--- src/rtl/alu_pkg.sv ---
// alu_pkg: definitions shared by the ALU adder/subtractor datapaths.
//   ALU_WIDTH   - default operand width of the ALU datapaths
//   alu_flags_t - result flag vector, MSB..LSB = {bout, ovf, zero, neg}
package alu_pkg;

  localparam int ALU_WIDTH = 32;

  typedef struct packed {
    logic bout;
    logic ovf;
    logic zero;
    logic neg;
  } alu_flags_t;

endpackage

--- src/rtl/cla_slice.sv ---
// cla_slice: purely combinational N-bit carry-lookahead adder slice.
// Ports:
//   a, b  [N] - addends
//   cin       - carry in
//   s     [N] - sum, modulo 2^N
//   cout      - carry out of the top bit
module cla_slice #(
  parameter int N = 16
) (
  input  logic [N-1:0] a,
  input  logic [N-1:0] b,
  input  logic         cin,
  output logic [N-1:0] s,
  output logic         cout
);

  logic [N-1:0] g;
  logic [N-1:0] p;
  logic [N:0]   c;
  logic         run;

  assign g = a & b;
  assign p = a ^ b;

  // Each carry is built as a flat sum of products
  //   c[i+1] = g[i] | p[i]g[i-1] | ... | p[i..0]cin
  // so no carry depends on the carry below it.
  always_comb begin
    c    = '0;
    run  = 1'b1;
    c[0] = cin;
    for (int i = 0; i < N; i++) begin
      run      = 1'b1;
      c[i + 1] = 1'b0;
      for (int j = i; j >= 0; j--) begin
        c[i + 1] = c[i + 1] | (run & g[j]);
        run      = run & p[j];
      end
      c[i + 1] = c[i + 1] | (run & cin);
    end
  end

  assign s    = p ^ c[N-1:0];
  assign cout = c[N];

endmodule

--- src/rtl/pipe_cla_subtractor.sv ---
// pipe_cla_subtractor: two-stage pipelined signed subtractor,
// Diff = A - B - Bin evaluated as A + ~B + ~Bin on two lookahead slices.
// Stage 1 computes the low SPLIT bits and registers the slice carry;
// stage 2 computes the upper bits and the flags. Outputs come straight
// from stage-2 registers.
// Ports:
//   clk, rst            - clock, synchronous active-high reset
//   in_valid, in_ready  - operand handshake (A, B, Bin)
//   out_valid, out_ready- result handshake (Diff, Bout, Ovf, Zero, Neg)
//   Bout = 1 iff unsigned A < B + Bin; Ovf = signed overflow
module pipe_cla_subtractor
  import alu_pkg::*;
#(
  parameter int WIDTH = ALU_WIDTH,
  parameter int SPLIT = WIDTH / 2
) (
  input  logic             clk,
  input  logic             rst,
  input  logic             in_valid,
  output logic             in_ready,
  input  logic [WIDTH-1:0] A,
  input  logic [WIDTH-1:0] B,
  input  logic             Bin,
  output logic             out_valid,
  input  logic             out_ready,
  output logic [WIDTH-1:0] Diff,
  output logic             Bout,
  output logic             Ovf,
  output logic             Zero,
  output logic             Neg
);

  localparam int HI = WIDTH - SPLIT;

  logic             adv1;
  logic             adv2;

  logic [WIDTH-1:0] b_n;
  logic [SPLIT-1:0] lo_sum;
  logic             lo_cout;

  logic             s1_valid;
  logic [SPLIT-1:0] s1_lo;
  logic             s1_cmid;
  logic [HI-1:0]    s1_ahi;
  logic [HI-1:0]    s1_bnhi;
  logic             s1_amsb;
  logic             s1_bmsb;

  logic [HI-1:0]    hi_sum;
  logic             hi_cout;
  logic [WIDTH-1:0] diff_next;
  alu_flags_t       flags_next;

  logic             s2_valid;
  logic [WIDTH-1:0] s2_diff;
  alu_flags_t       s2_flags;

  // A stage may load when it is empty or its contents leave this cycle.
  assign adv2     = !s2_valid || out_ready;
  assign adv1     = !s1_valid || adv2;
  assign in_ready = adv1;

  assign b_n = ~B;

  // Subtraction as addition of the complement; a borrow-in of 1 means
  // no +1 from the two's-complement carry.
  cla_slice #(.N(SPLIT)) u_lo (
    .a    (A[SPLIT-1:0]),
    .b    (b_n[SPLIT-1:0]),
    .cin  (~Bin),
    .s    (lo_sum),
    .cout (lo_cout)
  );

  // Stage 1 valid bit.
  always_ff @(posedge clk) begin
    if (rst) begin
      s1_valid <= 1'b0;
    end else if (adv1) begin
      s1_valid <= in_valid;
    end
  end

  // Stage 1 data: only loaded on a real input transfer.
  always_ff @(posedge clk) begin
    if (!rst && adv1 && in_valid) begin
      s1_lo   <= lo_sum;
      s1_cmid <= lo_cout;
      s1_ahi  <= A[WIDTH-1:SPLIT];
      s1_bnhi <= b_n[WIDTH-1:SPLIT];
      s1_amsb <= A[WIDTH-1];
      s1_bmsb <= B[WIDTH-1];
    end
  end

  cla_slice #(.N(HI)) u_hi (
    .a    (s1_ahi),
    .b    (s1_bnhi),
    .cin  (s1_cmid),
    .s    (hi_sum),
    .cout (hi_cout)
  );

  // Borrow is the inverted carry; overflow only possible when the
  // operand signs differ.
  always_comb begin
    diff_next       = {hi_sum, s1_lo};
    flags_next.bout = ~hi_cout;
    flags_next.ovf  = (s1_amsb != s1_bmsb) && (diff_next[WIDTH-1] != s1_amsb);
    flags_next.zero = (diff_next == '0);
    flags_next.neg  = diff_next[WIDTH-1];
  end

  // Stage 2 is reset fully so every output reads 0 after reset.
  always_ff @(posedge clk) begin
    if (rst) begin
      s2_valid <= 1'b0;
      s2_diff  <= '0;
      s2_flags <= '0;
    end else if (adv2) begin
      s2_valid <= s1_valid;
      if (s1_valid) begin
        s2_diff  <= diff_next;
        s2_flags <= flags_next;
      end
    end
  end

  assign out_valid = s2_valid;
  assign Diff      = s2_diff;
  assign Bout      = s2_flags.bout;
  assign Ovf       = s2_flags.ovf;
  assign Zero      = s2_flags.zero;
  assign Neg       = s2_flags.neg;

endmodule

--- config.mk ---
export PLATFORM = ihp-sg13g2
export DESIGN_NAME = pipe_cla_subtractor
export DESIGN_NICKNAME = d
export VERILOG_FILES = /design/src/rtl/alu_pkg.sv /design/src/rtl/cla_slice.sv /design/src/rtl/pipe_cla_subtractor.sv
export SDC_FILE = /design/constraint.sdc
export NUM_CORES = 1
export LEC_CHECK = 0
export ABC_CLOCK_PERIOD_IN_PS = 2400
export BUFFER_PORTS_ARGS = -buffer_cell sg13g2_buf_4
export CORE_MARGIN = 24
export CORE_UTILIZATION = 55
export DETAILED_ROUTE_END_ITERATION = 8
export GPL_TIMING_DRIVEN = 1
export PLACE_DENSITY = 0.8
export SLEW_MARGIN = 20
export SYNTH_ARGS = -nofsm -noshare
export SYNTH_HDL_FRONTEND = slang
export SYNTH_SLANG_ARGS = --single-unit
--- constraint.sdc ---
create_clock -name clk -period 2.4 [get_ports clk]
set_clock_uncertainty 0.05 [all_clocks]
set_input_delay 0.48 -clock clk [delete_from_list [all_inputs] [get_ports clk]]
set_output_delay 0.48 -clock clk [all_outputs]
set_load 0.05 [all_outputs]
==> reports/results.tsv, run 1 <==
stage	metric	value	unit
timing	pins over their fanout limit	1	
min_path	worst hold-check path type	in2reg	
clock_tree	CTS resizes	0	
grt	largest net degree at the start of global routing	17	
grt	grt ovf	0	
setup_path	CP top delay family	compound AO/OA/AOI/OAI gates	
power_and_ir_drop	pwr/cell area	339	nW/um2
grt	vias in the first global route	4855	
floorplanning	Die W	180	um
route	WL Metal4	723	um
route	DR vias	4839	
route	Avg WL per Cell	22.4	um
timing	post-layout min period	2.11	ns
placement	gp weighted congestion	0.524	
clock_tree	Post CTS Setup Buffer Count	0	
setup_path	Setup crit end kind	register	
finish	diode count	0	
timing	Slew HR	81.9	%
timing	post-route setup TNS	0	ns
clock_tree	H-tree depth	4	
logic_synthesis	FF+latch count, synth	87	
route	Vias per Instance	5.64	
setup_path	critical path launch point type	register	
route	Metal2 wire length	10900	um
placement	hpwl dp	15800	um
logic_synthesis	count leader, synth	nand2_1	
setup_path	critical path's slowest cell	nand4_1	
clock_tree	hold_buf cts	0	
floorplanning	Core Region	16900	um2
logic_synthesis	ys flop type	dfrbpq_1	
finish	Layout Area Growth over Synthesis	26.8	%
logic_synthesis	sequential share of the synthesized area	44.5	%
logic_synthesis	mapped cell area	9570	um2
logic_synthesis	post-synth top area share	44.5	%
setup_path	crit-path max cell delay	0.25	ns
finish	Finished Cell Area	12100	um2
setup_path	crit-path max FO	5	
timing	Max Fclk	473	MHz
finish	share of layout cells above drive strength 1	15.0	%
route	router iterations before antenna repair	4	
finish	Non-Filler Instances	858	
timing	Slew @ Worst Pin	0.453	ns
clock_tree	clock sink count	87	
route	Post-DRT Antenna Nets	0	
finish	Core Util, Final	71.8	%
route	Initial DRC Count	274	
logic_synthesis	commonest cells in the netlist	nand2_1 (108), dfrbpq_1 (87), o21ai_1 (62)	
placement	port bufs	106	
clock_tree	clk buf depth	2	
setup_path	critical path, cell by cell	a21oi_2 > o21ai_1 > nand4_1 > a21o_1 > a22oi_1 > nand3_1 > xnor2_1 > and4_1 > nand4_1 > o21ai_1	
logic_synthesis	Netlist cell types	31	
run_status	status	finished, violations left	
run	Max Cap Viol	0	
setup_path	Worst EP arrival	2.27	ns
route	WL Metal3	7590	um
setup_path	Buf+Inv Stages, Crit Path	0	
timing	fin crit share	88.0	%
clock_tree	Reg clk slew, reported paths	0.04	ns
power_and_ir_drop	Pleak	383	nW
timing	Slew Viols, Final	0	
floorplanning	# Taps	0	
timing	endpoints failing hold	0	
logic_synthesis	synth top area cells	dfrbpq_1 (45%), nand2_1 (8.2%), o21ai_1 (5.9%)	
floorplanning	number of core rows	34	
placement	Post-Place Cells	832	
route	drt drc	0	
timing	RSZ-0062 raised after global routing	no	
floorplanning	I/O pin cnt	107	
clock_tree	total CTS buffers	17	
finish	# nets final	920	
floorplanning	Die Y	180	um
route	total detailed-routing wirelength	19200	um
setup_path	Critical Path RT	2.56	ns
floorplanning	Initial Util	56.6	%
floorplanning	Die Area	32400	um2
placement	DP Area	11700	um2
logic_synthesis	Post-Syn Instances	643	
clock_tree	Worst-Skew Late Latency	0.34	ns
power_and_ir_drop	Max VDD drop	0.00660	V
clock_tree	CTS tree	built	
grt	All-Layer GR Usage	8.29	%
grt	antenna violations before repair	0	
grt	first-pass GRT wire length	30700	um
logic_synthesis	Warnings, synthesis	1	
run_status	failing checks	fanout limit	
clock_tree	Clk Tree Root Cell	buf_4	
logic_synthesis	syn_area_per_cell	14.9	um2
setup_path	critical path class	reg2reg	
logic_synthesis	dominant cell type by area after synthesis	dfrbpq_1	
timing	final-report setup violation count	0	
==> state kept, by name (all words and copies together), names as in the netlist, 16 cells and up <==
| signal | flops |
|---|---|
| s1_ahi | 16 |
| s1_bnhi | 16 |
| s1_lo | 16 |
| Diff | 32 |
==> stage by stage <==
step	setup WS, ns	power [mW]	hold WS, ns
3_5_place_dp	0.228	3.23	0.238
3_3_place_gp	0.286	3.20	0.234
4_1_cts	0.309	4.13	0.228
2_1_floorplan	0.504	2.95	0.221
6_report	0.287	4.11	0.244
5_1_grt	0.0492	4.31	0.212
==> layer usage <==
metal	track usage, %	part of all wire [%]	vias up
Metal1	-	-	2592
Metal2	22.6	57	2117
Metal3	11.5	39	130
Metal4	0.355	3.8	0
Metal5	0	0	-
==> final cells by class <==
class                           count  area [um2]
Fill cell                         785        4760
Timing Repair Buffer              143        1820
Clock buffer                       17         392
Tie cell                           87         631
Sequential cell                    87        4260
Clock inverter                      9        49.0
Inverter                           20         109
Multi-Input combinational cell    495        4870
==> cell families after synthesis <==
family	Yosys count	share of synthesized area (%)
AND/OR/NAND/NOR	277	24.5
XOR/XNOR	54	8.19
AO/OA/AOI/OAI	147	15.0
flip-flops	87	44.5
other	1	0.0758
buffers and inverters	60	4.49
multiplexers	17	3.22
==> cells in the final DEF, fill, tap and decap left out, drive strengths merged, types with 6 or more instances in the layout <==
cell type,instances
buf,160
nand2,108
dfrbpq,87
tiehi,87
o21ai,62
a21oi,62
nor2,44
inv,29
xnor2,28
xor2,26
nand2b,20
nand3,19
mux2,17
nor2b,15
nor3,13
and2,12
or2,11
nand4,9
a21o,9
nor4,9
a221oi,8
a22oi,6
or3,6
==> path summary, 6_finish.rpt <==
path	start	to	slack (ns)	cells past startpoint
setup / recovery	s1_cmid	Zero	0.29	10
hold / removal	B[19]	s1_bnhi[3]	0.24	2
setup reg to reg	s1_cmid	Zero	0.29	10
hold reg to reg	s1_lo[5]	s1_lo[5]	0.25	2
==> power by group <==
group	switching [mW]	internal, mW
clock network	0.380	0.514
logic	0.507	0.393
registers	0.122	2.20
(Power assumes the default switching activity.)
==> run 2, diff against run 1 <==
--- a/config.mk
+++ b/config.mk
@@ -8,10 +8,10 @@
 export ABC_CLOCK_PERIOD_IN_PS = 2400
 export BUFFER_PORTS_ARGS = -buffer_cell sg13g2_buf_4
 export CORE_MARGIN = 24
-export CORE_UTILIZATION = 55
+export CORE_UTILIZATION = 57
 export DETAILED_ROUTE_END_ITERATION = 8
 export GPL_TIMING_DRIVEN = 1
-export PLACE_DENSITY = 0.8
+export PLACE_DENSITY = 0.83
 export SLEW_MARGIN = 20
 export SYNTH_ARGS = -nofsm -noshare
 export SYNTH_HDL_FRONTEND = slang
==> run 2 against run 1 <==
The flow still finishes with violations (fanout limit). Sequential share of layout area rose by 0.10 points. Highest routed layer unchanged. Worst hold slack got worse by 0.0029 ns. Clock-buffer cell count did not move. First-iteration DRC count rose by 2.9%. Critical endpoint unchanged. Final cell count fell by 0.35%. Sequential cell count did not move. Critical path type unchanged. Utilization rose by 3.3 points.
==> reports/results.tsv, run 2 (synthesis results as in run 1) <==
stage	metric	value	unit	change
run_status	status	finished, violations left		
run_status	failing checks	fanout limit		
floorplanning	Initial Util	59.4	%	+2.8 points
finish	# fillers	742		-5.5%
timing	Max Fclk	467	MHz	-1.4%
floorplanning	I/O pin cnt	107		unchanged
grt	first-pass GRT wire length	30500	um	-0.61%
power_and_ir_drop	Internal	3.10	mW	about the same
floorplanning	Die Y	178	um	-1.3%
setup_path	Worst Reg-to-Reg Cells	11		+1
placement	hpwl dp	16000	um	+1.0%
floorplanning	# Taps	0		unchanged
floorplanning	Die Area	31500	um2	-2.6%
clock_tree	Clk Tree Root Cell	buf_4		
run	Max Cap Viol	0		unchanged
timing	Slew Viols, Final	0		unchanged
setup_path	critical path launch point type	register		
route	drt drc	0		unchanged
power_and_ir_drop	pwr/cell area	339	nW/um2	about the same
power_and_ir_drop	Max VDD drop	0.00432	V	-35%
timing	endpoints failing hold	0		unchanged
clock_tree	total CTS buffers	17		unchanged
setup_path	Worst EP arrival	2.30	ns	+0.03 ns
timing	RSZ-0062 raised after global routing	no		
setup_path	r2r endpoint	Zero		
finish	Reg area	4260	um2	unchanged
placement	setup slack at placement	0.174	ns	-0.0536 ns
power_and_ir_drop	Switching Share	24.4	%	-0.14 points
timing	post-layout min period	2.14	ns	+0.0293 ns
power_and_ir_drop	Net Sw Power	1.00	mW	-0.80%
grt	largest net degree at the start of global routing	17		unchanged
route	Avg WL per Cell	22.5	um	+0.36%
floorplanning	Die W	178	um	-1.3%
placement	Post-Place Cells	829		-0.36%
power_and_ir_drop	Flop pwr share	56.5	%	about the same
finish	max reg flops	32		unchanged
timing	pins over their fanout limit	1		unchanged
timing	fin crit share	89.3	%	+1.2 points
grt	All-Layer GR Usage	8.34	%	+0.049 points
timing	final-report setup violation count	0		unchanged
placement	gp weighted congestion	0.521		-0.57%
floorplanning	Core Region	16100	um2	-4.7%
min_path	worst hold-check path type	in2reg		
timing	Hold Worst Slack	0.241	ns	-0.00288 ns
timing	post-route setup TNS	0	ns	unchanged
placement	DP Area	11700	um2	-0.29%
power_and_ir_drop	combinational power share	22.0	%	about the same
clock_tree	clk buf depth	2		unchanged
placement	port bufs	106		unchanged
clock_tree	H-tree depth	4		unchanged
route	Vias per Instance	5.65		+0.21%
clock_tree	Reg clk slew, reported paths	0.03	ns	about the same
grt	grt ovf	0		unchanged
finish	most frequent cells in the layout	nand2_1 (108), buf_4 (107), dfrbpq_1 (87), tiehi (87), o21ai_1 (62)		
min_path	Hold Path Origin	B[29]		
route	router iterations before antenna repair	4		unchanged
finish	most common cell after layout, fill and taps aside	nand2_1		
timing	PnR worst setup slack	0.258	ns	-0.0293 ns
setup_path	crit-path max FO	5		unchanged
setup_path	Critical Path RT	2.56	ns	about the same
timing	Slew HR	82.1	%	+0.15 points
clock_tree	CTS resizes	0		unchanged
finish	share of layout cells above drive strength 1	15.0	%	-0.064 points
timing	Slew @ Worst Pin	0.449	ns	-0.00387 ns
clock_tree	CTS tree	built		
finish	Finished Cell Area	12100	um2	-0.28%
route	Post-DRT Antenna Nets	0		unchanged
finish	# nets final	917		-0.33%
finish	Layout Area Growth over Synthesis	26.5	%	
grt	antenna violations before repair	0		unchanged
setup_path	critical path class	reg2reg		
clock_tree	clock sink count	87		unchanged
grt	vias in the first global route	4746		-2.2%
setup_path	Setup crit end kind	register		
setup_path	worst reg-to-reg setup slack	0.26	ns	-0.03 ns
finish	Non-Filler Instances	855		-0.35%
finish	diode count	0		unchanged
power_and_ir_drop	power share of the clock group	21.5	%	-0.2 points
clock_tree	hold_buf cts	0		unchanged
route	total detailed-routing wirelength	19200	um	about the same
setup_path	Critical R2R Launch	s1_cmid		
route	DR vias	4832		-0.14%
clock_tree	Post CTS Setup Buffer Count	0		unchanged
min_path	Hold EP	s1_bnhi[13]		
clock_tree	Worst-Skew Late Latency	0.34	ns	about the same
route	Initial DRC Count	282		+2.9%
min_path	hold depth	2		unchanged
power_and_ir_drop	Pleak	327	nW	-15%
floorplanning	number of core rows	33		-2.9%
finish	footprint of the multi-input gates	4870	um2	unchanged
==> run 2: cell types whose count changed in the layout (fill, tap and decap cells not counted), sizes merged <==
cell	previous run	this run
buf	160	157
==> run 2: critical path, cell delays in order, from the launching register on <==
cell and delay, ns:
dfrbpq_1 0.22, a21oi_2 0.08, o21ai_1 0.23, nand4_1 0.27, buf_1 0.17, a21oi_1 0.19
a21o_1 0.17, a21oi_1 0.08, nor3_1 0.13, and4_1 0.19, nand4_1 0.12, o21ai_1 0.11
==> run 2: worst max-delay path by stage <==
| stage | endpoint | slack (ns) | depth (start not counted) | start |
|---|---|---|---|---|
| 2_1_floorplan | s1_lo[15] | 0.50 | 10 | Bin |
| 3_3_place_gp | s1_lo[15] | 0.26 | 11 | Bin |
| 3_5_place_dp | s1_lo[15] | 0.17 | 11 | Bin |
| 4_1_cts | Zero | 0.27 | 11 | s1_cmid |
| 5_1_grt | Zero | 0.04 | 10 | s1_cmid |
| 6_report | Zero | 0.26 | 11 | s1_cmid |
==> run 2: power by group through the flow <==
stage               clock network (mW)  registers, mW  logic (mW)
floorplan                            0           2.36       0.586
global placement                     0           2.33       0.862
detailed placement                   0           2.34       0.892
CTS                              0.904           2.32       0.897
global route                     0.959           2.34       0.995
finish                           0.881           2.32       0.904
==> run 2: routing by layer <==
metal,GRT usage (%),wire (um)
Metal4,0.115,567
Metal2,23.0,11000
Metal3,11.6,7660
Metal5,0,0
==> run 2: final cells by class <==
type	instances	share of cell area, %
inverter	20	0.899
sequential	87	35.2
multi-input combinational	495	40.2
clock inverter	9	0.405
tie	87	5.22
clock buffer	17	3.24
timing repair buffer	140	14.8
==> run 2: per-stage QoR <==
| stage | util, % | power (mW) |
|---|---|---|
| floorplan | - | 2.95 |
| global route | 75.1 | 4.29 |
| global placement | 72.4 | 3.19 |
| finish | 75.1 | 4.10 |
| detailed placement | 72.4 | 3.23 |
| CTS | 75.1 | 4.12 |
==> run 3, diff against run 2 <==
--- a/config.mk
+++ b/config.mk
@@ -5,13 +5,14 @@
 export SDC_FILE = /design/constraint.sdc
 export NUM_CORES = 1
 export LEC_CHECK = 0
+export ABC_AREA = 1
 export ABC_CLOCK_PERIOD_IN_PS = 2400
 export BUFFER_PORTS_ARGS = -buffer_cell sg13g2_buf_4
 export CORE_MARGIN = 24
-export CORE_UTILIZATION = 57
+export CORE_UTILIZATION = 56
 export DETAILED_ROUTE_END_ITERATION = 8
 export GPL_TIMING_DRIVEN = 1
-export PLACE_DENSITY = 0.83
+export PLACE_DENSITY = 0.82
 export SLEW_MARGIN = 20
 export SYNTH_ARGS = -nofsm -noshare
 export SYNTH_HDL_FRONTEND = slang
==> run 3 against run 2 <==
The flow still finishes with violations (fanout limit). Sequential cell count unchanged. Sequential power down 3%. Synthesized area down 4.2%. Power down 3.0%.
==> reports/results.tsv, run 3 <==
stage	metric	value	unit	change
timing	Slew @ Worst Pin	0.257	ns	-0.191 ns
timing	Slew Viols, Final	0		unchanged
setup_path	worst reg-to-reg setup slack	0.61	ns	+0.35 ns
logic_synthesis	dominant cell type by area after synthesis	dfrbpq_1		
timing	endpoints failing hold	0		unchanged
route	drt drc	0		unchanged
placement	DP Area	11400	um2	-2.5%
logic_synthesis	mapped cell area	9170	um2	-4.2%
clock_tree	clock sink count	87		unchanged
grt	vias in the first global route	4625		-2.5%
setup_path	r2r endpoint	Zero		
placement	Post-Place Cells	851		+2.7%
logic_synthesis	sequential share of the synthesized area	46.5	%	+2.0 points
floorplanning	I/O pin cnt	107		unchanged
clock_tree	H-tree depth	4		unchanged
finish	most frequent cells in the layout	buf_4 (107), nand2_1 (106), dfrbpq_1 (87), tiehi (87), inv_1 (87)		
setup_path	crit-path max FO	4		-1
timing	Max Fclk	560	MHz	+20%
clock_tree	total CTS buffers	17		unchanged
logic_synthesis	FF+latch count, synth	87		unchanged
logic_synthesis	Netlist cell types	32		+3.2%
finish	Layout Area Growth over Synthesis	28.8	%	
logic_synthesis	commonest cells in the netlist	nand2_1 (106), dfrbpq_1 (87), inv_1 (78)		
floorplanning	Initial Util	57.6	%	-1.9 points
clock_tree	hold_buf cts	0		unchanged
route	router iterations before antenna repair	4		unchanged
floorplanning	Die Area	31000	um2	-1.8%
min_path	worst hold-check path type	in2reg		
route	Avg WL per Cell	20.7	um	-7.9%
power_and_ir_drop	Pleak	332	nW	+1.5%
grt	All-Layer GR Usage	8.07	%	-0.27 points
finish	max reg flops	32		unchanged
route	DR vias	4592		-5.0%
floorplanning	# Taps	0		unchanged
setup_path	critical path's slowest cell	dfrbpq_1		
timing	pins over their fanout limit	1		unchanged
clock_tree	CTS tree	built		
min_path	Hold EP	Zero		
clock_tree	CTS resizes	0		unchanged
clock_tree	Reg clk slew, reported paths	0.03	ns	about the same
logic_synthesis	post-synth top area share	46.5	%	+2.0 points
clock_tree	Worst-Skew Late Latency	0.34	ns	about the same
logic_synthesis	synth top area cells	dfrbpq_1 (46%), nand2_1 (8.4%), o21ai_1 (6.7%)		
setup_path	critical path, cell by cell	xor2_1 > nand2_2 > nor2_2 > nor2_2 > nand2_2 > nand2_2 > nand2_2 > nand3_1 > nand2_2 > nand2_2 > nand2_2 > nand2_2 > nand2_1 > nand2_2 > nand2_2 > nand2_2 > nor2_2 > nand2_2 > a21oi_2		
setup_path	Buf+Inv Stages, Crit Path	0		-1
placement	port bufs	106		unchanged
min_path	hold depth	2		unchanged
run_status	status	finished, violations left		
timing	post-layout min period	1.79	ns	-0.355 ns
power_and_ir_drop	Max VDD drop	0.00406	V	-6.0%
setup_path	Critical R2R Launch	s1_ahi[2]		
finish	diode count	0		unchanged
setup_path	cell mode on critical path	nand2_2		
timing	Hold Worst Slack	0.243	ns	+0.00160 ns
clock_tree	clk buf depth	2		unchanged
finish	# nets final	939		+2.4%
setup_path	Critical Path RT	2.56	ns	about the same
finish	# fillers	753		+1.5%
grt	largest net degree at the start of global routing	17		unchanged
logic_synthesis	count leader, synth	nand2_1		
setup_path	Setup crit end kind	register		
setup_path	CP top delay family	simple AND/OR/NAND/NOR gates		
grt	grt ovf	0		unchanged
setup_path	Worst EP arrival	1.95	ns	-0.35 ns
floorplanning	Die W	176	um	-0.92%
finish	Finished Cell Area	11800	um2	-2.4%
setup_path	crit-path max cell delay	0.23	ns	-0.04 ns
timing	fin crit share	74.5	%	-15 points
setup_path	critical path class	reg2reg		
grt	antenna violations before repair	0		unchanged
power_and_ir_drop	pwr/cell area	337	nW/um2	-0.57%
timing	Slew HR	89.7	%	+7.6 points
run_status	failing checks	fanout limit		
route	total detailed-routing wirelength	18200	um	-5.5%
min_path	Hold Path Origin	rst		
finish	Non-Filler Instances	877		+2.6%
floorplanning	Core Region	15900	um2	-1.1%
timing	final-report setup violation count	0		unchanged
finish	Reg area	4260	um2	unchanged
logic_synthesis	Post-Syn Instances	651		+1.2%
route	Vias per Instance	5.24		-7.4%
power_and_ir_drop	Final Total Pwr	3.98	mW	-3.0%
run	Max Cap Viol	0		unchanged
logic_synthesis	ys flop type	dfrbpq_1		
floorplanning	number of core rows	33		unchanged
logic_synthesis	Warnings, synthesis	1		unchanged
logic_synthesis	syn_area_per_cell	14.1	um2	-5.4%
clock_tree	Post CTS Setup Buffer Count	0		unchanged
clock_tree	Clk Tree Root Cell	buf_4		
finish	most common cell after layout, fill and taps aside	buf_4		
placement	gp weighted congestion	0.536		+2.8%
setup_path	critical path launch point type	register		
finish	share of layout cells above drive strength 1	18.8	%	+3.8 points
finish	footprint of the multi-input gates	4270	um2	-12%
route	Post-DRT Antenna Nets	0		unchanged
timing	post-route setup TNS	0	ns	unchanged
floorplanning	Die Y	176	um	-0.92%
grt	first-pass GRT wire length	28800	um	-5.6%
placement	hpwl dp	15200	um	-4.8%
timing	RSZ-0062 raised after global routing	no		
route	Initial DRC Count	247		-12%
setup_path	Worst Reg-to-Reg Cells	19		+8
[run 3: cell types whose count changed after synthesis, moves of 13 or more]
cell,previous run,this run
xor2_1,26,13
inv_1,20,78
buf_1,34,19
nor2_1,44,75
nand2_2,0,26
[run 3: final cells by class]
class | count | area share (%)
clock buffer | 17 | 3.32
tie | 87 | 5.35
clock inverter | 9 | 0.415
sequential | 87 | 36.1
inverter | 81 | 3.81
multi-input combinational | 461 | 36.2
timing repair buffer | 135 | 14.9
[run 3: cell families after synthesis]
| group | count (synthesis) | synth area share [%] |
|---|---|---|
| XOR/XNOR | 30 | 4.75 |
| other | 1 | 0.0792 |
| multiplexers | 13 | 2.59 |
| flip-flops | 87 | 46.5 |
| AND/OR/NAND/NOR | 287 | 26.0 |
| buffers and inverters | 102 | 6.83 |
| AO/OA/AOI/OAI | 131 | 13.2 |
[run 3: layer usage]
layer | up-vias | wire length, um | GRT usage [%]
Metal1 | 2521 | - | -
Metal2 | 1958 | 10100 | 21.4
Metal3 | 113 | 7420 | 11.9
Metal4 | 0 | 672 | 0.0582
Metal5 | - | 0 | 0
[run 3: how the worst max path moves through the flow]
| stage | cells after the start | slack (ns) | startpoint | end |
|---|---|---|---|---|
| 2_1_floorplan | 19 | 0.63 | out_ready | Zero |
| 3_3_place_gp | 19 | 0.43 | out_ready | Zero |
| 3_5_place_dp | 19 | 0.34 | out_ready | Zero |
| 4_1_cts | 17 | 0.60 | s1_ahi[2] | Zero |
| 5_1_grt | 17 | 0.39 | s1_ahi[2] | Zero |
| 6_report | 19 | 0.61 | s1_ahi[2] | Zero |
[run 3: stage by stage]
stage / worst slack, ns / utilization (%)
3_3_place_gp: 0.426 / 71.4
2_1_floorplan: 0.627 / -
3_5_place_dp: 0.343 / 71.4
4_1_cts: 0.602 / 74.2
6_report: 0.613 / 74.2
5_1_grt: 0.389 / 74.2
[run 3: power breakdown]
part | switching, mW | total (mW) | internal, mW
clock network | 0.373 | 0.887 | 0.513
logic | 0.510 | 0.851 | 0.340
registers | 0.0785 | 2.24 | 2.16
